## src/rtl/io_bridge_pkg.sv

```systemverilog
// Shared types and helpers for the wide-to-byte io bus bridge.
package io_bridge_pkg;

    typedef enum logic [1:0] {
        S_IDLE,
        S_STROBE,
        S_WAIT,
        S_DONE
    } t_io_bridge_state;

    // Read data substituted for a byte whose io cycle never acknowledged.
    localparam logic [7:0] C_TIMEOUT_FILL = 8'hFF;

    // Width of a lane pointer; a single-byte master still needs one bit.
    function automatic int lane_bits(input int data_bytes);
        return (data_bytes > 1) ? $clog2(data_bytes) : 1;
    endfunction

endpackage

```

## src/rtl/sync_bit.sv

```systemverilog
// Multi-flop synchroniser for a single asynchronous level.
module sync_bit #(
    parameter int STAGES = 2
) (
    input  logic clock,
    input  logic reset_n,
    input  logic d,
    output logic q
);
    logic [STAGES-1:0] sync_pipe;

    // Shift the input through the synchroniser chain.
    always_ff @(posedge clock or negedge reset_n) begin
        if (!reset_n) sync_pipe <= '0;
        else          sync_pipe <= {sync_pipe[STAGES-2:0], d};
    end

    assign q = sync_pipe[STAGES-1];
endmodule

```

## src/rtl/io_bus_bridge_wide.sv

```systemverilog
// Wide Avalon-MM slave to 8-bit io bus: one strobe/ack byte cycle per enabled
// lane in ascending order, ack timeout with sticky error, synchronised irq.
module io_bus_bridge_wide
    import io_bridge_pkg::*;
#(
    parameter int DATA_BYTES = 4,
    parameter int ADDR_W     = 20,
    parameter int TIMEOUT    = 255
) (
    input  logic                    clock,
    input  logic                    reset_n,
    input  logic [ADDR_W-1:0]       avs_address,
    input  logic                    avs_read,
    input  logic                    avs_write,
    input  logic [DATA_BYTES-1:0]   avs_byteenable,
    input  logic [8*DATA_BYTES-1:0] avs_writedata,
    output logic [8*DATA_BYTES-1:0] avs_readdata,
    output logic                    avs_waitrequest,
    output logic                    avs_irq,
    output logic [ADDR_W-1:0]       io_address,
    output logic                    io_read,
    output logic                    io_write,
    output logic [7:0]              io_wdata,
    input  logic [7:0]              io_rdata,
    input  logic                    io_ack,
    input  logic                    io_irq,
    output logic                    err_timeout,
    input  logic                    err_clear
);
    localparam int                LB         = lane_bits(DATA_BYTES);
    localparam logic [ADDR_W-1:0] ALIGN_MASK = ~ADDR_W'(DATA_BYTES - 1);

    t_io_bridge_state              state_q, state_d;
    logic [ADDR_W-1:0]             base_q;
    logic                          is_wr_q;
    logic [DATA_BYTES-1:0]         be_q;
    logic [DATA_BYTES-1:0][7:0]    wdata_q;
    logic [DATA_BYTES-1:0][7:0]    rdata_q;
    logic [LB-1:0]                 lane_q;
    logic [LB-1:0]                 first_lane;
    logic [LB-1:0]                 next_lane;
    logic                          more;
    logic                          lane_done;
    logic                          tmo_fire;
    logic                          req;

    assign req = avs_read | avs_write;

    // Lowest enabled lane of a new request, and next enabled lane above the current one.
    always_comb begin
        first_lane = '0;
        next_lane  = '0;
        more       = 1'b0;
        for (int i = DATA_BYTES - 1; i >= 0; i--) begin
            if (avs_byteenable[i]) first_lane = LB'(i);
            if (be_q[i] && (i > int'(lane_q))) begin
                next_lane = LB'(i);
                more      = 1'b1;
            end
        end
    end

    // State register; reset drops any strobe immediately and loses the transfer.
    always_ff @(posedge clock or negedge reset_n) begin
        if (!reset_n) state_q <= S_IDLE;
        else          state_q <= state_d;
    end

    // Next state and handshake outputs.
    always_comb begin
        state_d         = state_q;
        io_read         = 1'b0;
        io_write        = 1'b0;
        avs_waitrequest = 1'b1;
        lane_done       = 1'b0;
        case (state_q)
            S_IDLE: begin
                if (req) state_d = (avs_byteenable == '0) ? S_DONE : S_STROBE;
            end
            S_STROBE: begin
                io_read  = ~is_wr_q;
                io_write = is_wr_q;
                state_d  = S_WAIT;
            end
            S_WAIT: begin
                if (io_ack || tmo_fire) begin
                    lane_done = 1'b1;
                    state_d   = more ? S_STROBE : S_DONE;
                end
            end
            S_DONE: begin
                avs_waitrequest = 1'b0;
                state_d         = S_IDLE;
            end
            default: state_d = S_IDLE;
        endcase
    end

    // Ack timeout: counts WAIT cycles without ack, fires on the TIMEOUT-th one.
    generate
        if (TIMEOUT > 0) begin : g_tmo
            localparam int CW = $clog2(TIMEOUT + 1);
            logic [CW-1:0] tmo_cnt;

            // Restart on each strobe, count idle WAIT cycles.
            always_ff @(posedge clock or negedge reset_n) begin
                if (!reset_n)                        tmo_cnt <= '0;
                else if (state_q == S_STROBE)        tmo_cnt <= '0;
                else if (state_q == S_WAIT && !io_ack) tmo_cnt <= tmo_cnt + 1'b1;
            end

            assign tmo_fire = (state_q == S_WAIT) && !io_ack && (tmo_cnt == CW'(TIMEOUT - 1));
        end else begin : g_no_tmo
            assign tmo_fire = 1'b0;
        end
    endgenerate

    // Request latch and per-lane read capture; unenabled lanes stay 0x00.
    always_ff @(posedge clock or negedge reset_n) begin
        if (!reset_n) begin
            base_q  <= '0;
            is_wr_q <= 1'b0;
            be_q    <= '0;
            wdata_q <= '0;
            rdata_q <= '0;
            lane_q  <= '0;
        end else if (state_q == S_IDLE && req) begin
            base_q  <= avs_address & ALIGN_MASK;
            is_wr_q <= avs_write;
            be_q    <= avs_byteenable;
            wdata_q <= avs_writedata;
            rdata_q <= '0;
            lane_q  <= first_lane;
        end else if (lane_done) begin
            if (!is_wr_q) rdata_q[lane_q] <= io_ack ? io_rdata : C_TIMEOUT_FILL;
            if (more)     lane_q <= next_lane;
        end
    end

    // Sticky timeout flag; a timeout beats a coincident clear.
    always_ff @(posedge clock or negedge reset_n) begin
        if (!reset_n)       err_timeout <= 1'b0;
        else if (tmo_fire)  err_timeout <= 1'b1;
        else if (err_clear) err_timeout <= 1'b0;
    end

    // Address and data come from latched state, so they hold from strobe to ack.
    assign io_address   = base_q + ADDR_W'(lane_q);
    assign io_wdata     = wdata_q[lane_q];
    assign avs_readdata = rdata_q;

    sync_bit #(.STAGES(2)) u_irq_sync (
        .clock   (clock),
        .reset_n (reset_n),
        .d       (io_irq),
        .q       (avs_irq)
    );
endmodule
```

## config.mk

```make
export PLATFORM = asap7
export DESIGN_NAME = io_bus_bridge_wide
export DESIGN_NICKNAME = d
export VERILOG_FILES = /design/src/rtl/io_bridge_pkg.sv /design/src/rtl/sync_bit.sv /design/src/rtl/io_bus_bridge_wide.sv
export SDC_FILE = /design/constraint.sdc
export NUM_CORES = 1
export LEC_CHECK = 0
export BUFFER_PORTS_ARGS = -buffer_cell BUFx2_ASAP7_75t_R
export CAP_MARGIN = 20
export CORE_MARGIN = 3
export CORE_UTILIZATION = 55
export CORNER = BC
export CTS_CLUSTER_SIZE = 30
export DETAILED_ROUTE_END_ITERATION = 8
export PLACE_DENSITY = 0.82
export SETUP_SLACK_MARGIN = 40.0
export SLEW_MARGIN = 10
export SYNTH_ARGS = -nofsm -noshare
export SYNTH_HDL_FRONTEND = slang
export SYNTH_SLANG_ARGS = --single-unit
```

## constraint.sdc

```tcl
# times in ps, capacitances in fF
create_clock -name clock -period 234 [get_ports clock]
set_input_delay 46.8 -clock clock [delete_from_list [all_inputs] [get_ports clock]]
set_output_delay 46.8 -clock clock [all_outputs]
set_load 1 [all_outputs]
```

## asap7_excerpts/config.mk

```make
# From asap7/config.mk (excerpt)
# A value set with ?= is a default, which the design's own settings replace.
export DONT_USE_CELLS          = *x1p*_ASAP7* *xp*_ASAP7*
export DONT_USE_CELLS          += SDF* ICG*
export PLACE_DENSITY ?= 0.60
export MIN_ROUTING_LAYER       ?= M2
export MIN_CLK_ROUTING_LAYER   ?= M4
export MAX_ROUTING_LAYER       ?= M7
```

## asap7_excerpts/tech.lef

```lef
# From asap7/lef/asap7_tech_1x_201209.lef (excerpt)
LAYER M2
  TYPE ROUTING ;
  DIRECTION HORIZONTAL ;
  WIDTH 0.018 ;
  PITCH 0.045 0.036 ;
END M2
LAYER M3
  TYPE ROUTING ;
  DIRECTION VERTICAL ;
  PITCH 0.036 ;
  WIDTH 0.018 ;
END M3
LAYER M4
  TYPE ROUTING ;
  DIRECTION HORIZONTAL ;
  PITCH 0.048 ;
  WIDTH 0.024 ;
END M4
LAYER M5
  TYPE ROUTING ;
  DIRECTION VERTICAL ;
  PITCH 0.048 ;
  WIDTH 0.024 ;
END M5
LAYER M6
  TYPE ROUTING ;
  DIRECTION HORIZONTAL ;
  PITCH 0.064 ;
  WIDTH 0.032 ;
END M6
LAYER M7
  TYPE ROUTING ;
  DIRECTION VERTICAL ;
  PITCH 0.064 ;
  WIDTH 0.032 ;
  TYPE ROUTING ;
  DIRECTION VERTICAL ;
END M7
# From asap7/lef/asap7sc7p5t_28_R_1x_220121a.lef (excerpt)
SITE asap7sc7p5t
  CLASS CORE ;
  SIZE 0.054 BY 0.270 ;
END asap7sc7p5t
```

## asap7_excerpts/setRC.tcl

```tcl
# From asap7/setRC.tcl (excerpt)
# Resistance in kohm and capacitance in fF, per um of wire. Final timing uses extracted values instead.
set_layer_rc -layer M2 -resistance 4.62311E-02 -capacitance 1.84542E-01
set_layer_rc -layer M3 -resistance 3.63251E-02 -capacitance 1.53955E-01
set_layer_rc -layer M4 -resistance 2.03083E-02 -capacitance 1.89434E-01
set_layer_rc -layer M5 -resistance 1.93005E-02 -capacitance 1.71593E-01
set_layer_rc -layer M6 -resistance 1.18619E-02 -capacitance 1.76146E-01
set_layer_rc -layer M7 -resistance 1.25311E-02 -capacitance 1.47030E-01
set_wire_rc -signal -resistance 3.23151E-02 -capacitance 1.73323E-01
set_wire_rc -clock -resistance 5.13971E-02 -capacitance 1.44549E-01
```

## asap7_excerpts/cells.lib

```liberty
/* Excerpt of the cell library that the flow read, with its values unchanged. It holds, for a
   selection of cell families, the type with the most instances after synthesis of the first run.
   Some cells of the worst setup path after synthesis of the first run are included. Delay tables
   are given for some arcs of that path. Of an arc's conditions, only those that set its delay on
   the path are kept. The other tables are samples, cut to their first index points. All files have
   the units and conditions of the first. Other cells, attributes and tables are omitted. */
/* asap7/lib/NLDM/asap7sc7p5t_AO_RVT_FF_nldm_211120.lib.gz */
library (asap7sc7p5t_AO_RVT_FF_nldm_211120) {
  delay_model : table_lookup;
  capacitive_load_unit (1,ff);
  leakage_power_unit : "1pW";
  time_unit : "1ps";
  voltage_unit : "1V";
  nom_temperature : 0;
  nom_voltage : 0.77;
  operating_conditions (PVT_0P77V_0C) {
    process : 1;
    temperature : 0;
    voltage : 0.77;
  }
  power_lut_template (power_template_7x7_x1) {
    variable_1 : input_transition_time;
    variable_2 : total_output_net_capacitance;
  }
  cell (AO21x1_ASAP7_75t_R) {
    area : 0.08748;
    leakage_power () {
      value : 82.0151;
    }
    pin (Y) {
      direction : output;
      function : "(A1 * A2) + (B)";
      internal_power () {
        related_pin : "B";
        when : "(!A1 * !A2)";
        rise_power (power_template_7x7_x1) {
          index_1 ("5, 10");
          index_2 ("0.72, 1.44, 2.88");
          values ( \
            "0.124563, 0.130423, 0.135505", \
            "0.118582, 0.123404, 0.128664" \
          );
        }
      }
    }
    pin (A1) {
      direction : input;
      capacitance : 0.620008;
    }
    pin (A2) {
      direction : input;
      capacitance : 0.634173;
    }
    pin (B) {
      direction : input;
      capacitance : 0.634463;
    }
  }
}
/* asap7/lib/NLDM/asap7sc7p5t_INVBUF_RVT_FF_nldm_220122.lib.gz */
library (asap7sc7p5t_INVBUF_RVT_FF_nldm_211120) {
  cell (INVx1_ASAP7_75t_R) {
    area : 0.04374;
    leakage_power () {
      value : 32.6162;
    }
    pin (Y) {
      direction : output;
      function : "!A";
    }
    pin (A) {
      direction : input;
      capacitance : 0.683716;
    }
  }
}
/* asap7/lib/NLDM/asap7sc7p5t_OA_RVT_FF_nldm_211120.lib.gz */
library (asap7sc7p5t_OA_RVT_FF_nldm_211120) {
  lu_table_template (delay_template_7x7_x1) {
    variable_1 : input_net_transition;
    variable_2 : total_output_net_capacitance;
  }
  cell (OAI21x1_ASAP7_75t_R) {
    area : 0.11664;
    pin (Y) {
      direction : output;
      function : "(!A1 * !A2) + (!B)";
      timing () {
        related_pin : "B";
        timing_sense : negative_unate;
        timing_type : combinational;
        when : "(!A1 * A2)";
        cell_rise (delay_template_7x7_x1) {
          index_1 ("5, 10, 20, 40, 80, 160, 320");
          index_2 ("0.72, 1.44, 2.88, 5.76, 11.52, 23.04, 46.08");
          values ( \
            "4.5153, 5.54415, 7.57303, 11.4357, 19.1459, 34.3898, 64.7947", \
            "5.77036, 7.0775, 9.24196, 13.1404, 20.8487, 36.113, 66.6582", \
            "7.50921, 9.28714, 12.1151, 16.6274, 24.3531, 39.5391, 69.91", \
            "9.86958, 12.2873, 16.1448, 22.1334, 31.2917, 46.626, 77.0045", \
            "13.2078, 16.3835, 21.5228, 29.6533, 41.9807, 60.5372, 91.1939", \
            "17.9193, 22.0923, 29.0096, 39.9201, 56.6237, 81.5074, 118.539", \
            "24.5461, 30.0234, 39.1347, 53.7712, 76.0547, 110.118, 159.793" \
          );
        }
      }
    }
    pin (A1) {
      direction : input;
      capacitance : 1.23921;
    }
    pin (A2) {
      direction : input;
      capacitance : 1.07892;
    }
    pin (B) {
      direction : input;
      capacitance : 1.37889;
    }
  }
}
/* asap7/lib/NLDM/asap7sc7p5t_SIMPLE_RVT_FF_nldm_211120.lib.gz */
library (asap7sc7p5t_SIMPLE_RVT_FF_nldm_250407) {
  lu_table_template (delay_template_7x7) {
    variable_1 : input_net_transition;
    variable_2 : total_output_net_capacitance;
  }
  cell (OR4x1_ASAP7_75t_R) {
    area : 0.10206;
    pin (Y) {
      direction : output;
      function : "(A) + (B) + (C) + (D)";
      timing () {
        related_pin : "D";
        timing_sense : positive_unate;
        timing_type : combinational;
        cell_fall (delay_template_7x7) {
          index_1 ("5, 10, 20, 40, 80, 160, 320");
          index_2 ("0.72, 1.44, 2.88, 5.76, 11.52, 23.04, 46.08");
          values ( \
            "25.4774, 28.3551, 33.0621, 40.9857, 55.1036, 82.0395, 135.341", \
            "26.2724, 29.148, 33.85, 41.7729, 55.8902, 82.8226, 136.125", \
            "27.7786, 30.6621, 35.3639, 43.2724, 57.4055, 84.3501, 137.654", \
            "30.1552, 33.0999, 37.8695, 45.8455, 59.9948, 86.9274, 140.229", \
            "33.5614, 36.5843, 41.473, 49.6212, 63.9987, 91.0379, 144.367", \
            "39.403, 42.5948, 47.7187, 56.1561, 70.6351, 97.8213, 151.307", \
            "50.4451, 53.9127, 59.4377, 68.282, 83.3181, 110.779, 164.325" \
          );
        }
      }
    }
    pin (A) {
      direction : input;
      capacitance : 0.65693;
    }
    pin (B) {
      direction : input;
      capacitance : 0.613645;
    }
    pin (C) {
      direction : input;
      capacitance : 0.612334;
    }
    pin (D) {
      direction : input;
      capacitance : 0.630443;
    }
  }
}
/* asap7/lib/NLDM/asap7sc7p5t_SEQ_RVT_FF_nldm_220123.lib */
library (asap7sc7p5t_SEQ_RVT_FF_nldm_220123) {
  power_lut_template (passive_power_template_7x1) {
    variable_1 : input_transition_time;
  }
  cell (DFFASRHQNx1_ASAP7_75t_R) {
    area : 0.37908;
    leakage_power () {
      value : 190.671;
    }
    pin (QN) {
      direction : output;
      function : "IQN";
    }
    pin (CLK) {
      direction : input;
      capacitance : 0.503152;
      internal_power () {
        when : "(!D * !RESETN * !SETN * !QN)";
        rise_power (passive_power_template_7x1) {
          index_1 ("5, 10, 20");
          values ( \
            "0.3345, 0.32966, 0.324972" \
          );
        }
      }
    }
    pin (D) {
      direction : input;
      capacitance : 0.623429;
    }
    pin (RESETN) {
      direction : input;
      capacitance : 0.802909;
    }
    pin (SETN) {
      direction : input;
      capacitance : 1.16446;
    }
    ff (IQN,IQNN) {
      clear : "!SETN";
      clocked_on : "CLK";
      next_state : "!D";
      preset : "!RESETN";
    }
  }
}
```

==> Word level (Yosys, flattened, before mapping) <==
Cells that the tools add are included.
{ "word_totals": {"out_inout_bits": 65, "register_bits": 102, "in_bits": 71, "word_cells": 86} }
{ "op_classes": {"n_lt_le_gt_ge": 5, "muxes": 36, "n_addsub": 2, "n_bitwise": 2, "n_eq_ne": 7, "n_reduce_logical": 18} }
{ "op_table": {"columns": ["op", "n"], "rows": [
  ["32-bit 2-to-1 mux", 3],
  ["8-bit 2-to-1 mux", 5],
  ["32-bit bitwise mux", 1],
  ["2-bit 2-to-1 mux", 14],
  ["20-bit by 2-bit adder with 20-bit output", 1],
  ["8-bit binary-select mux with 2-bit select", 1],
  ["8-bit demux with 2-bit select", 1],
  ["1-bit 2-to-1 mux", 10],
  ["8-bit by 1-bit adder with 8-bit output (second input constant)", 1],
  ["8-bit equality test (second input constant)", 1],
  ["2-bit case mux with 4 select lines", 1],
  ["2-bit nonzero test", 4],
  ["1-bit logical AND", 7],
  ["2-bit AND reduction", 3],
  ["2-bit equality test (second input constant)", 2],
  ["2-bit greater-than comparator (first input constant)", 2],
  ["4-bit logical NOT", 1],
  ["2-bit inequality test (second input constant)", 2],
  ["2-bit by 3-bit less-than comparator with 1-bit output (second input constant)", 1],
  ["2-bit by 1-bit equality test with 1-bit output (second input constant)", 1],
  ["2-bit by 1-bit greater-or-equal comparator with 1-bit output (second input constant)", 1],
  ["1-bit by 2-bit greater-than comparator with 1-bit output (first input constant)", 1],
  ["2-bit logical NOT", 1],
  ["2-bit by 1-bit inequality test with 1-bit output (second input constant)", 1],
  ["other kinds (4)", 4]
]} }

==> Logic depth before layout (Yosys ltp) <==
Gate-level depths: netlist of the first run.
{ "depth": {"word_depth": 8, "mapped_depth": 8} }

==> By module <==
Synthesis of the first run repeated with hierarchy kept, for this count alone.
{ "hier_totals": {"cells_unflattened": 510, "area_unflattened_um2": 72.127} }
{ "by_module_without_submodules": {"columns": ["module", "area_each_um2", "cells_per_inst", "instances"], "rows": [
  ["io_bus_bridge_wide", 71.180, 505, 1],
  ["sync_bit", 0.948, 5, 1]
]} }

==> Worst setup path after synthesis of the first run <==
Ideal clock, no wire load.
{ "synth_path": {"path_kind": "register to register", "start": "reg g_tmo.tmo_cnt[1]", "end": "reg g_tmo.tmo_cnt[7]", "setup_ps": 15.0, "path_stages_with_launch": 6, "t_arrival_ps": 185.1, "path_buffers": 0, "synth_period_minus_slack_ps": 200.1, "setup_slack_ps": 33.9, "t_required_ps": 219.0, "path_cell_list": "DFFASRHQNx1 OR3x1 OR5x1 OR2x2 OR4x1 OAI21x1"} }
{ "synth_via": {"elab_chain_cells": 3} }
{ "synth_lines": {"columns": ["item", "line", "source"], "rows": [
  ["start, declared", "io_bus_bridge_wide.sv:103", "logic [CW-1:0] tmo_cnt;"],
  ["start signal, assigned", "io_bus_bridge_wide.sv:109", "else if (state_q == S_WAIT && !io_ack) tmo_cnt <= tmo_cnt + 1'b1;"],
  ["8-bit by 1-bit adder with 8-bit output", "io_bus_bridge_wide.sv:109", null],
  ["8-bit 2-to-1 mux", "io_bus_bridge_wide.sv:109", null],
  ["8-bit 2-to-1 mux", "io_bus_bridge_wide.sv:108", "else if (state_q == S_STROBE) tmo_cnt <= '0;"]
]} }
No other way between the ends. The select of a mux whose other input is x is not followed.
A chain may end at the register's enable or synchronous reset.

==> Worst setup path after layout of the first run <==
{ "layout_path": {"start": "reg lane_q[1]", "end": "out io_wdata[2]"} }
{ "layout_via": {"elab_chain_cells": 2} }
{ "layout_lines": {"columns": ["item", "line", "source"], "rows": [
  ["start, declared", "io_bus_bridge_wide.sv:39", "logic [LB-1:0] lane_q;"],
  ["start signal, assigned", "io_bus_bridge_wide.sv:133", "lane_q <= first_lane;"],
  ["start signal, assigned", "io_bus_bridge_wide.sv:136", "if (more) lane_q <= next_lane;"],
  ["8-bit binary-select mux with 2-bit select", "io_bus_bridge_wide.sv:149", "assign io_wdata = wdata_q[lane_q];"],
  ["8-bit 2-to-1 mux (implied by the code)", "io_bus_bridge_wide.sv:149", null],
  ["end, declared", "io_bus_bridge_wide.sv:23", "output logic [7:0] io_wdata,"]
]} }
No other way between the ends. The select of a mux whose other input is x is not followed.

==> Cells and area after synthesis of the first run, for the excerpt's cell types <==
{ "synth_cell_usage": {"columns": ["cell", "n", "area_um2"], "rows": [
  ["DFFASRHQNx1", 101, 38.287],
  ["INVx1", 91, 3.980],
  ["AO21x1", 84, 7.348],
  ["OAI21x1", 22, 2.566],
  ["OR4x1", 4, 0.408],
  ["types not in the excerpt (25)", 224, 22.526],
  ["total", 526, 75.116]
]} }

==> Slew, load and delay along the worst setup path after synthesis of the first run <==
Ideal clock, no wire load.
{ "synth_launch": {"path_kind": "register to register", "launch_clk_at_ps": 0.0} }
{ "synth_arcs": {"columns": ["cell", "pins", "edge_in_out", "input_transition_ps", "fanout", "load_cap_fF", "cell_delay_ps", "t_out_ps"], "rows": [
  ["DFFASRHQNx1", "CLK to QN", "rise to fall", 0.0, 5, 6.43, 56.7, 56.7],
  ["OR3x1", "B to Y", "fall to fall", 43.5, 3, 2.11, 31.2, 87.9],
  ["OR5x1", "E to Y", "fall to fall", 16.1, 2, 1.65, 37.2, 125.0],
  ["OR2x2", "B to Y", "fall to fall", 16.8, 6, 4.27, 24.2, 149.2],
  ["OR4x1", "D to Y", "fall to fall", 15.1, 1, 1.38, 29.7, 178.9],
  ["OAI21x1", "B to Y", "fall to rise", 13.8, 1, 0.62, 6.2, 185.1]
]} }
{ "synth_path_end": {"t_arrival_ps": 185.1, "t_required_ps": 219.0, "setup_slack_ps": 33.9} }

==> impl_metrics.toml, run 1 <==
[floorplanning]
boundaryPins = 136
start_util_pct = 57.1
coreArea_sq_um = 132
rows = 42
die_area_sq_um = 313
die_h_um = 17.7
die_w_um = 17.7

[layout]
antenna_cells = 0
fin_nets = 861
final_util_pct = 73.3
final_area_sq_um = 96.5
drive_gt1_share_pct = 35.9
final_common_cell = "BUFx2"
syn2layout_area_growth_pct = 28.5
final_cell_mix = "BUFx2, DFFASRHQNx1, TIEHIx1, INVx1, AO21x1"

[routing]
drt-vias-per-instance = 6.36
vias = 5577
first_iter_violations = 98
wl_per_cell_um = 2.10
drc = 0
ant_nets = 0
routed_wl_um = 1840
first_pass_iters = 4

[global_routing]
gr-usage-all-layers_pct = 6.92
grt-ovfl-total = 0
grt_pass1_wl_um = 2790
grt_pass1_vias = 5221
grt_start_max_net_pins = 37

[synthesis]
synth_area_leaders = "DFFASRHQNx1, AO21x1, INVx1, AND2x2, NOR2x1"
avgSynthCellArea_sq_um = 0.143
yosysSeqAreaShare_pct = 51.0
synth_seq_cells = 101
netlist_area_sq_um = 75.1
synth_top_cell_by_area = "DFFASRHQNx1"
yosysUniqueCellTypes = 30
ys_warn_count = 1
syn-instance-count = 526
yosysTopAreaCellShare_pct = 51.0

[outcome]
failed_checks = "setup timing"
status = "complete, but fails checks"

[critical_path]
criticalPathCategory = "register to output port"
critPathCaptureType = "output port"
crit_arrival_ps = 189
crit_required_ps = 187
path_max_fanout = 4
start_kind = "register"

[clock_tree]
clkSlewWorstSetupHoldPaths_ps = 20
h-tree-depth = 3
cts_inserted_buffers = 9
clock_latency_ps = 49
root_buffer = "BUFx4"
cts.sinks = 101
clock_path_buffers = 2
cts_tree = "done"

[power]
irDropWorstVdd_uv = 11300
intPower_mw = 2.11
combPwrFrac_pct = 54.3
p_sw_mw = 1.25
clkPwrFrac_pct = 10.1
power_leakage_nw = 47.6
p_per_area_nw_per_um2 = 34800
seq_power_share_pct = 35.6
p_sw_share_pct = 37.1

[sta]
min_period_ps = 236
tightest_slew_ps = 103
final_hold_viol_count = 0
report.final.slew_viol_count = 0
grt_setup_unrepaired = "yes"
slew_headroom_pct = 67.7
fmax_mhz = 4240
fin_crit_sh_pct = 101
fin_ws_ps = -2.00
setup_viol = 8
fin_skew_ps = 3.35

[place]
port_buffers = 133
hpwl_um = 1380
gp_congestion = 0.539
dpl_cell_area_sq_um = 89.9

[hold_path]
min_path_type = "input port to register"

[run]
maxCapViolations = 0
[routing by layer]
| layer | GRT usage (%) | wire length (um) | share of wire [%] |
|---|---|---|---|
| M7 | 0 | 0 | 0 |
| M6 | 0 | 0 | 0 |
| M5 | 4.41 | 167 | 9.1 |
| M4 | 3.50 | 253 | 14 |
| M3 | 12.8 | 837 | 45 |
| M2 | 13.6 | 586 | 32 |
[synthesized netlist by cell type]
library cell and count:
NOR3x2 1, AO21x2 4, AO32x1 2, AND3x1 10, OAI21x1 22, NAND2x1 22
BUFx4f 1, OA222x2 1, AOI21x1 5, BUFx6f 4, AND5x2 1, NOR3x1 16
OR3x1 22, BUFx2 22, AO21x1 84, OR4x1 4, INVx1 91, OR5x1 1
BUFx3 5, OA21x2 9, OA211x2 13, NOR2x1 30, OR2x2 3, AND2x2 45
TIEHIx1 1, OAI22x1 2, XNOR2x2 1, BUFx12f 2, DFFASRHQNx1 101, AND4x2 1
[timing repair]
item                                   CTS  global route
resized for setup                       26            18
setup endpoints to repair               48            73
hold buffers                             1             0
pin swaps                               24            32
cloned                                   3             1
endpoints found under the hold margin    1             0
setup buffers                           26             9
[through the flow]
stage	TNS, ps	cells	total power, mW	hold WS, ps	setup slack, ps
floorplan	0	626	2.43	29.9	35.3
global placement	0	823	2.80	31.7	19.8
detailed placement	0	823	2.83	32.1	17.6
CTS	-29.3	867	3.33	5.77	-4.82
global route	-71.5	877	3.50	4.61	-9.94
finish	-9.48	877	3.36	8.14	-2.00
[power groups by stage]
stage | Sequential [mW] | Clock (mW) | Combinational [mW]
2_1_floorplan | 1.20 | 0 | 1.23
3_3_place_gp | 1.23 | 0 | 1.58
3_5_place_dp | 1.23 | 0 | 1.60
4_1_cts | 1.20 | 0.342 | 1.79
5_1_grt | 1.21 | 0.361 | 1.92
6_report | 1.20 | 0.339 | 1.83
[final timing paths]
kind | slack, ps | to | start | cells after the start
setup / recovery | -2 | io_wdata[2] | lane_q[1]$_DFFE_PN0P_ | 6
hold / removal | 8 | u_irq_sync.sync_pipe[0]$_DFF_PN0_ | io_irq | 2
setup reg to reg | 33 | g_tmo.tmo_cnt[7]$_DFFE_PN0P_ | g_tmo.tmo_cnt[2]$_DFFE_PN0P_ | 7
hold reg to reg | 31 | u_irq_sync.sync_pipe[1]$_DFF_PN0_ | u_irq_sync.sync_pipe[0]$_DFF_PN0_ | 1
max in group asynchronous | 152 | avs_readdata[3]$_DFFE_PN0P_ | reset_n | 2
min in group asynchronous | 9 | base_q[16]$_DFFE_PN0P_ | reset_n | 1
[logic make-up after synthesis]
group,Yosys count,share of synthesized area [%]
compound gates,142,18.7
xor+xnor,1,0.214
buf+inv,125,9.65
flops,101,51.0
other cells,1,0.0582
simple gates,156,20.4
[flip-flops by register name, indices dropped and copies added, names as in the netlist]
signal and cells:
base_q 18, u_irq_sync.sync_pipe 2, err_timeout 1, g_tmo.tmo_cnt 8, avs_readdata 32, state_q 2
wdata_q 32, be_q 3, is_wr_q 1, lane_q 2
[final cells by class]
type	instances	area (sq um)
tie cells	101	4.42
fillers	666	35.2
repair buffers	187	15.7
inverters	91	4.04
clock inverters	1	0.0875
flip-flops and latches	101	38.3
multi-input cells	299	30.2
clock buffers	13	1.37
well taps	84	2.45
[worst max-delay path, cell delays in order, from the launching register on]
cell         delay (ps)
DFFASRHQNx1          45
BUFx3                19
BUFx6f               15
NAND2x1               6
OA211x2              26
AO21x1               16
BUFx3                13
No activity file was read; power rests on OpenSTA's default activity.
==> inputs of run 2 (changes only) <==
RECOVER_POWER = 25   (was not set)
clock period = 230 ps   (was 234 ps; I/O delays follow)
==> run 2 against run 1 <==
Net effect:
- the run ends with capacitance limit, slew limit, setup timing unresolved
- via count rose by 4.0%
- core utilization rose by 3.3 points
- die area did not move
- final area rose by 4.5%
- worst setup slack got worse by 6.8 ps
- non-clock buffer count rose by 23
- sequential share of layout area fell by 1.7 points
- global-route usage rose by 0.19 points
- wire length rose by 7.8%
- critical path depth did not move
- clock-buffer cell count fell by 2
- worst hold slack got worse by 3.2 ps
- critical path type unchanged
- largest cell class unchanged
- largest power group unchanged
==> impl_metrics.toml, run 2 (synthesis results as in run 1) <==
[sta]
setup_viol = 8
fin_skew_ps = 4.48
fin_ws_ps = -8.85
grt_setup_unrepaired = "yes"
final_hold_viol_count = 0
slew_headroom_pct = -10.4
min_period_ps = 239
fin_crit_sh_pct = 104
fmax_mhz = 4190
tightest_slew_ps = 353
worst_hold_slack_ps = 4.94
report.final.slew_viol_count = 101

[power]
power_mw = 3.73
p_per_area_nw_per_um2 = 37000
irDropWorstVdd_uv = 13300
power_leakage_nw = 51.8

[global_routing]
grt_pass1_vias = 5387
grt_pass1_wl_um = 2880
grt-ovfl-total = 0
gr-usage-all-layers_pct = 7.11
grt_start_max_net_pins = 101

[place]
gp_congestion = 0.543
hpwl_um = 1390
dp_slack_ps = 14.2
dpl_cell_area_sq_um = 90.1
port_buffers = 133

[routing]
drc = 0
wl_per_cell_um = 2.20
drt-vias-per-instance = 6.43
routed_wl_um = 1990
vias = 5801
ant_nets = 0
first_iter_violations = 163
first_pass_iters = 4

[clock_tree]
clkSlewWorstSetupHoldPaths_ps = 22
cts_tree = "done"
clock_latency_ps = 51
root_buffer = "BUFx4"
cts.sinks = 101
cts_inserted_buffers = 9
h-tree-depth = 3
clock_path_buffers = 2

[layout]
antenna_cells = 0
syn2layout_area_growth_pct = 34.3
fin_nets = 885
drive_gt1_share_pct = 38.5
final_common_cell = "BUFx2"
final_cell_mix = "BUFx2, DFFASRHQNx1, TIEHIx1, INVx1, AO21x1"
final_area_sq_um = 101

[outcome]
status = "complete, but fails checks"
failed_checks = "capacitance limit, slew limit, setup timing"

[critical_path]
crit_required_ps = 184
criticalPathCategory = "register to output port"
r2r_cells = 10
cp_cell_sequence = "BUFx6f > BUFx12f > NAND2x2 > OA211x2 > AO21x1 > BUFx3"
regToRegStartpoint = "lane_q[1]$_DFFE_PN0P_"
crit_arrival_ps = 193
crit_start = "lane_q[1]$_DFFE_PN0P_"
path_max_fanout = 8
crit_slowest_cell = "DFFASRHQNx1"
max_stage_delay_ps = 45
start_kind = "register"
critPathCaptureType = "output port"

[floorplanning]
boundaryPins = 136
die_w_um = 17.7
rows = 42
start_util_pct = 57.1
coreArea_sq_um = 132
die_h_um = 17.7
die_area_sq_um = 313

[hold_path]
holdPathStages = 2
min_from = "io_irq"
min_path_type = "input port to register"

[run]
maxCapViolations = 1
==> run 2: final timing paths <==
check                                                          to  slack (ps)
worst min register to register  u_irq_sync.sync_pipe[1]$_DFF_PN0_          32
worst max-delay path                                  io_wdata[0]          -9
max in group asynchronous            g_tmo.tmo_cnt[7]$_DFFE_PN0P_          76
worst min-delay path            u_irq_sync.sync_pipe[0]$_DFF_PN0_           5
min in group asynchronous       u_irq_sync.sync_pipe[1]$_DFF_PN0_           8
worst max register to register       avs_readdata[18]$_DFFE_PN0P_          24
==> run 2: per-layer routing <==
layer | wire length, um | track usage (%) | vias up
M1 | - | - | 2156
M2 | 587 | 13.5 | 3075
M3 | 935 | 13.5 | 449
M4 | 281 | 3.51 | 119
M5 | 182 | 4.70 | 2
M6 | 0 | 0 | 0
M7 | 0 | 0 | -
==> run 2: cell type report <==
class | instances | area, sq um
clock buffers | 11 | 1.39
tie cells | 101 | 4.42
multi-input cells | 299 | 30.9
inverters | 91 | 4.08
repair buffers | 210 | 18.9
clock inverters | 4 | 0.365
fillers | 631 | 30.8
repair inverters | 1 | 0.0583
flip-flops and latches | 101 | 38.3
well taps | 84 | 2.45
==> run 2: stage by stage <==
| stage | TNS (ps) | utilization [%] | instances |
|---|---|---|---|
| after floorplan | 0 | - | 626 |
| after global placement | 0 | 68.4 | 825 |
| after detailed placement | 0 | 68.4 | 825 |
| after CTS | -52.3 | 72.5 | 872 |
| after global routing | -104 | 76.6 | 902 |
| final | -54.8 | 76.6 | 902 |
==> run 2: report_power, final <==
part | internal, mW | switching [mW] | leakage [nW]
sequential | 1.03 | 0.201 | 11.1
clock | 0.165 | 0.230 | 1.42
combinational | 1.16 | 0.943 | 39.2
==> run 2: critical path: cells and delay by family (launching register included) <==
family	cells	cell delay, ps
buf+inv	3	47
compound gates	2	43
simple gates	1	6
flops	1	45
==> run 2: what timing repair did <==
item,4_1_cts,5_1_grt
pin swaps,9,34
endpoints found under the hold margin,2,0
gates resized for setup,27,55
cloned,3,9
setup endpoints to repair,96,79
hold buffers,3,0
setup buffers,26,21
==> inputs of run 3 (changes only) <==
CORE_UTILIZATION = 29   (was 55)
PLACE_DENSITY = not set   (was 0.82)
==> run 3 against run 2 <==
Net effect:
- the run ends with setup timing unresolved
- maximum frequency fell by 0.14%
- clock skew fell by 0.42 ps
- sequential power about the same
- worst hold slack worse by 0.66 ps
- combinational power fell by 6%
- final cell count rose by 1.3%
- via count shrank 4.3%
==> impl_metrics.toml, run 3 (synthesis results as in run 1) <==
[global_routing]
grt_start_max_net_pins = 51
use_m4_pct = 2.73
grt_pass1_vias = 4966
top_usage_layer = "M2"
use_m2_pct = 9.70
grt_pass1_wl_um = 2830
gr-usage-all-layers_pct = 4.66
grt-ovfl-total = 0
grtUsagem3_pct = 8.07

[floorplanning]
die_h_um = 22.1
die_w_um = 22.1
start_util_pct = 29.9
coreArea_sq_um = 251
boundaryPins = 136
die_area_sq_um = 488
rows = 58

[sta]
final_hold_viol_count = 0
grt_setup_unrepaired = "yes"
fin_crit_sh_pct = 104
fmax_mhz = 4180
min_period_ps = 239
fin_skew_ps = 4.06
slew_headroom_pct = 43.4
tightest_slew_ps = 181
setup_viol = 8
report.final.slew_viol_count = 0
setup_tns_ps = -65.1
fin_ws_ps = -9.18

[outcome]
failed_checks = "setup timing"
status = "complete, but fails checks"

[layout]
fin_nets = 865
syn2layout_area_growth_pct = 31.7
fillers = 1330
multi_input_area_sq_um = 30.5
drive_gt1_share_pct = 36.7
final_common_cell = "BUFx2"
final_cell_mix = "BUFx2, DFFASRHQNx1, TIEHIx1, INVx1, AO21x1"
final_util_pct = 39.4
final-seq-area_sq_um = 38.3
final_area_sq_um = 99.0
antenna_cells = 0

[clock_tree]
cts_inserted_buffers = 9
h-tree-depth = 3
cts_tree = "done"
cts.sinks = 101
root_buffer = "BUFx4"
clock_path_buffers = 2
clkSlewWorstSetupHoldPaths_ps = 22
clock_latency_ps = 51

[place]
dp_slack_ps = 23.8
hpwl_um = 1480
dpl_cell_area_sq_um = 91.4
gp_congestion = 0.523
port_buffers = 133

[hold_path]
holdPathStages = 2
min_path_type = "input port to register"
min_from = "io_irq"
hold_end = "u_irq_sync.sync_pipe[0]$_DFF_PN0_"

[routing]
first_pass_iters = 4
vias = 5554
ant_nets = 0
wl_per_cell_um = 2.21
drt-vias-per-instance = 6.08
drc = 0
first_iter_violations = 98
routed_wl_um = 2020

[critical_path]
r2r_cells = 9
crit_required_ps = 184
regToRegStartpoint = "lane_q[1]$_DFFE_PN0P_"
crit_arrival_ps = 193
rrSetupSlack_ps = 28
criticalPathCategory = "register to output port"
start_kind = "register"
reg2reg_to = "avs_readdata[3]$_DFFE_PN0P_"
path_max_fanout = 9
critPathCaptureType = "output port"

[power]
p_per_area_nw_per_um2 = 35900
irDropWorstVdd_uv = 10400
power_leakage_nw = 48.7

[run]
maxCapViolations = 0
## run 3: cell types whose count changed in the layout (fill, tap and decap cells not counted), moves of 2 or more
cell,change
AND2x4,-7
BUFx6f,-3
BUFx3,-14
BUFx12,-2
INVx3,+2
BUFx4,+2
AND2x2,+7
BUFx4f,-3
## run 3: per-stage QoR
stage,hold WS [ps],total power [mW],std cells
after floorplan,29.1,2.48,626
after global placement,31.1,2.91,858
after detailed placement,31.3,2.92,858
after CTS,1.56,3.42,896
after global routing,0.166,3.72,914
final,4.28,3.56,914
## run 3: area by class of cell
class | instances | share of cell area, %
flip-flops and latches | 101 | 38.7
well taps | 116 | 3.42
repair buffers | 191 | 17.0
clock inverters | 5 | 0.427
inverters | 91 | 4.13
tie cells | 101 | 4.46
multi-input cells | 299 | 30.8
clock buffers | 10 | 1.11
## run 3: repair_timing
item	in CTS	in global routing
pin swaps	12	23
gates resized for setup	37	26
cloned	0	8
setup endpoints to repair	76	75
hold buffers	2	0
endpoints found under the hold margin	2	0
setup buffers	21	10
## run 3: report_power, final
part	leakage [nW]	internal (mW)	switching, mW
clock	1.15	0.128	0.232
combinational	36.4	1.08	0.906
sequential	11.1	1.03	0.185
## run 3: metal layers
layer | routed length [um] | part of all wire [%] | up-vias
M5 | 168 | 8.3 | 0
M2 | 749 | 37 | 3042
M7 | 0 | 0 | -
M3 | 866 | 43 | 283
M1 | - | - | 2116
M4 | 237 | 12 | 113
M6 | 0 | 0 | 0
## run 3: worst max path at each step
| stage | start | endpoint | slack [ps] | cells past startpoint |
|---|---|---|---|---|
| after floorplan | g_tmo.tmo_cnt[1]$_DFFE_PN0P_ | g_tmo.tmo_cnt[7]$_DFFE_PN0P_ | 31 | 5 |
| after detailed placement | g_tmo.tmo_cnt[1]$_DFFE_PN0P_ | g_tmo.tmo_cnt[7]$_DFFE_PN0P_ | 24 | 5 |
| after CTS | lane_q[1]$_DFFE_PN0P_ | io_wdata[3] | -12 | 5 |
| after global placement | g_tmo.tmo_cnt[1]$_DFFE_PN0P_ | g_tmo.tmo_cnt[7]$_DFFE_PN0P_ | 25 | 5 |
| final | lane_q[1]$_DFFE_PN0P_ | io_wdata[3] | -9 | 5 |
| after global routing | lane_q[1]$_DFFE_PN0P_ | io_wdata[6] | -17 | 6 |
## run 3: worst max-delay path: stages (launching register included)
cell	delay, ps
DFFASRHQNx1	45
BUFx6f	19
BUFx2	23
OA211x2	25
AO21x1	17
BUFx3	14
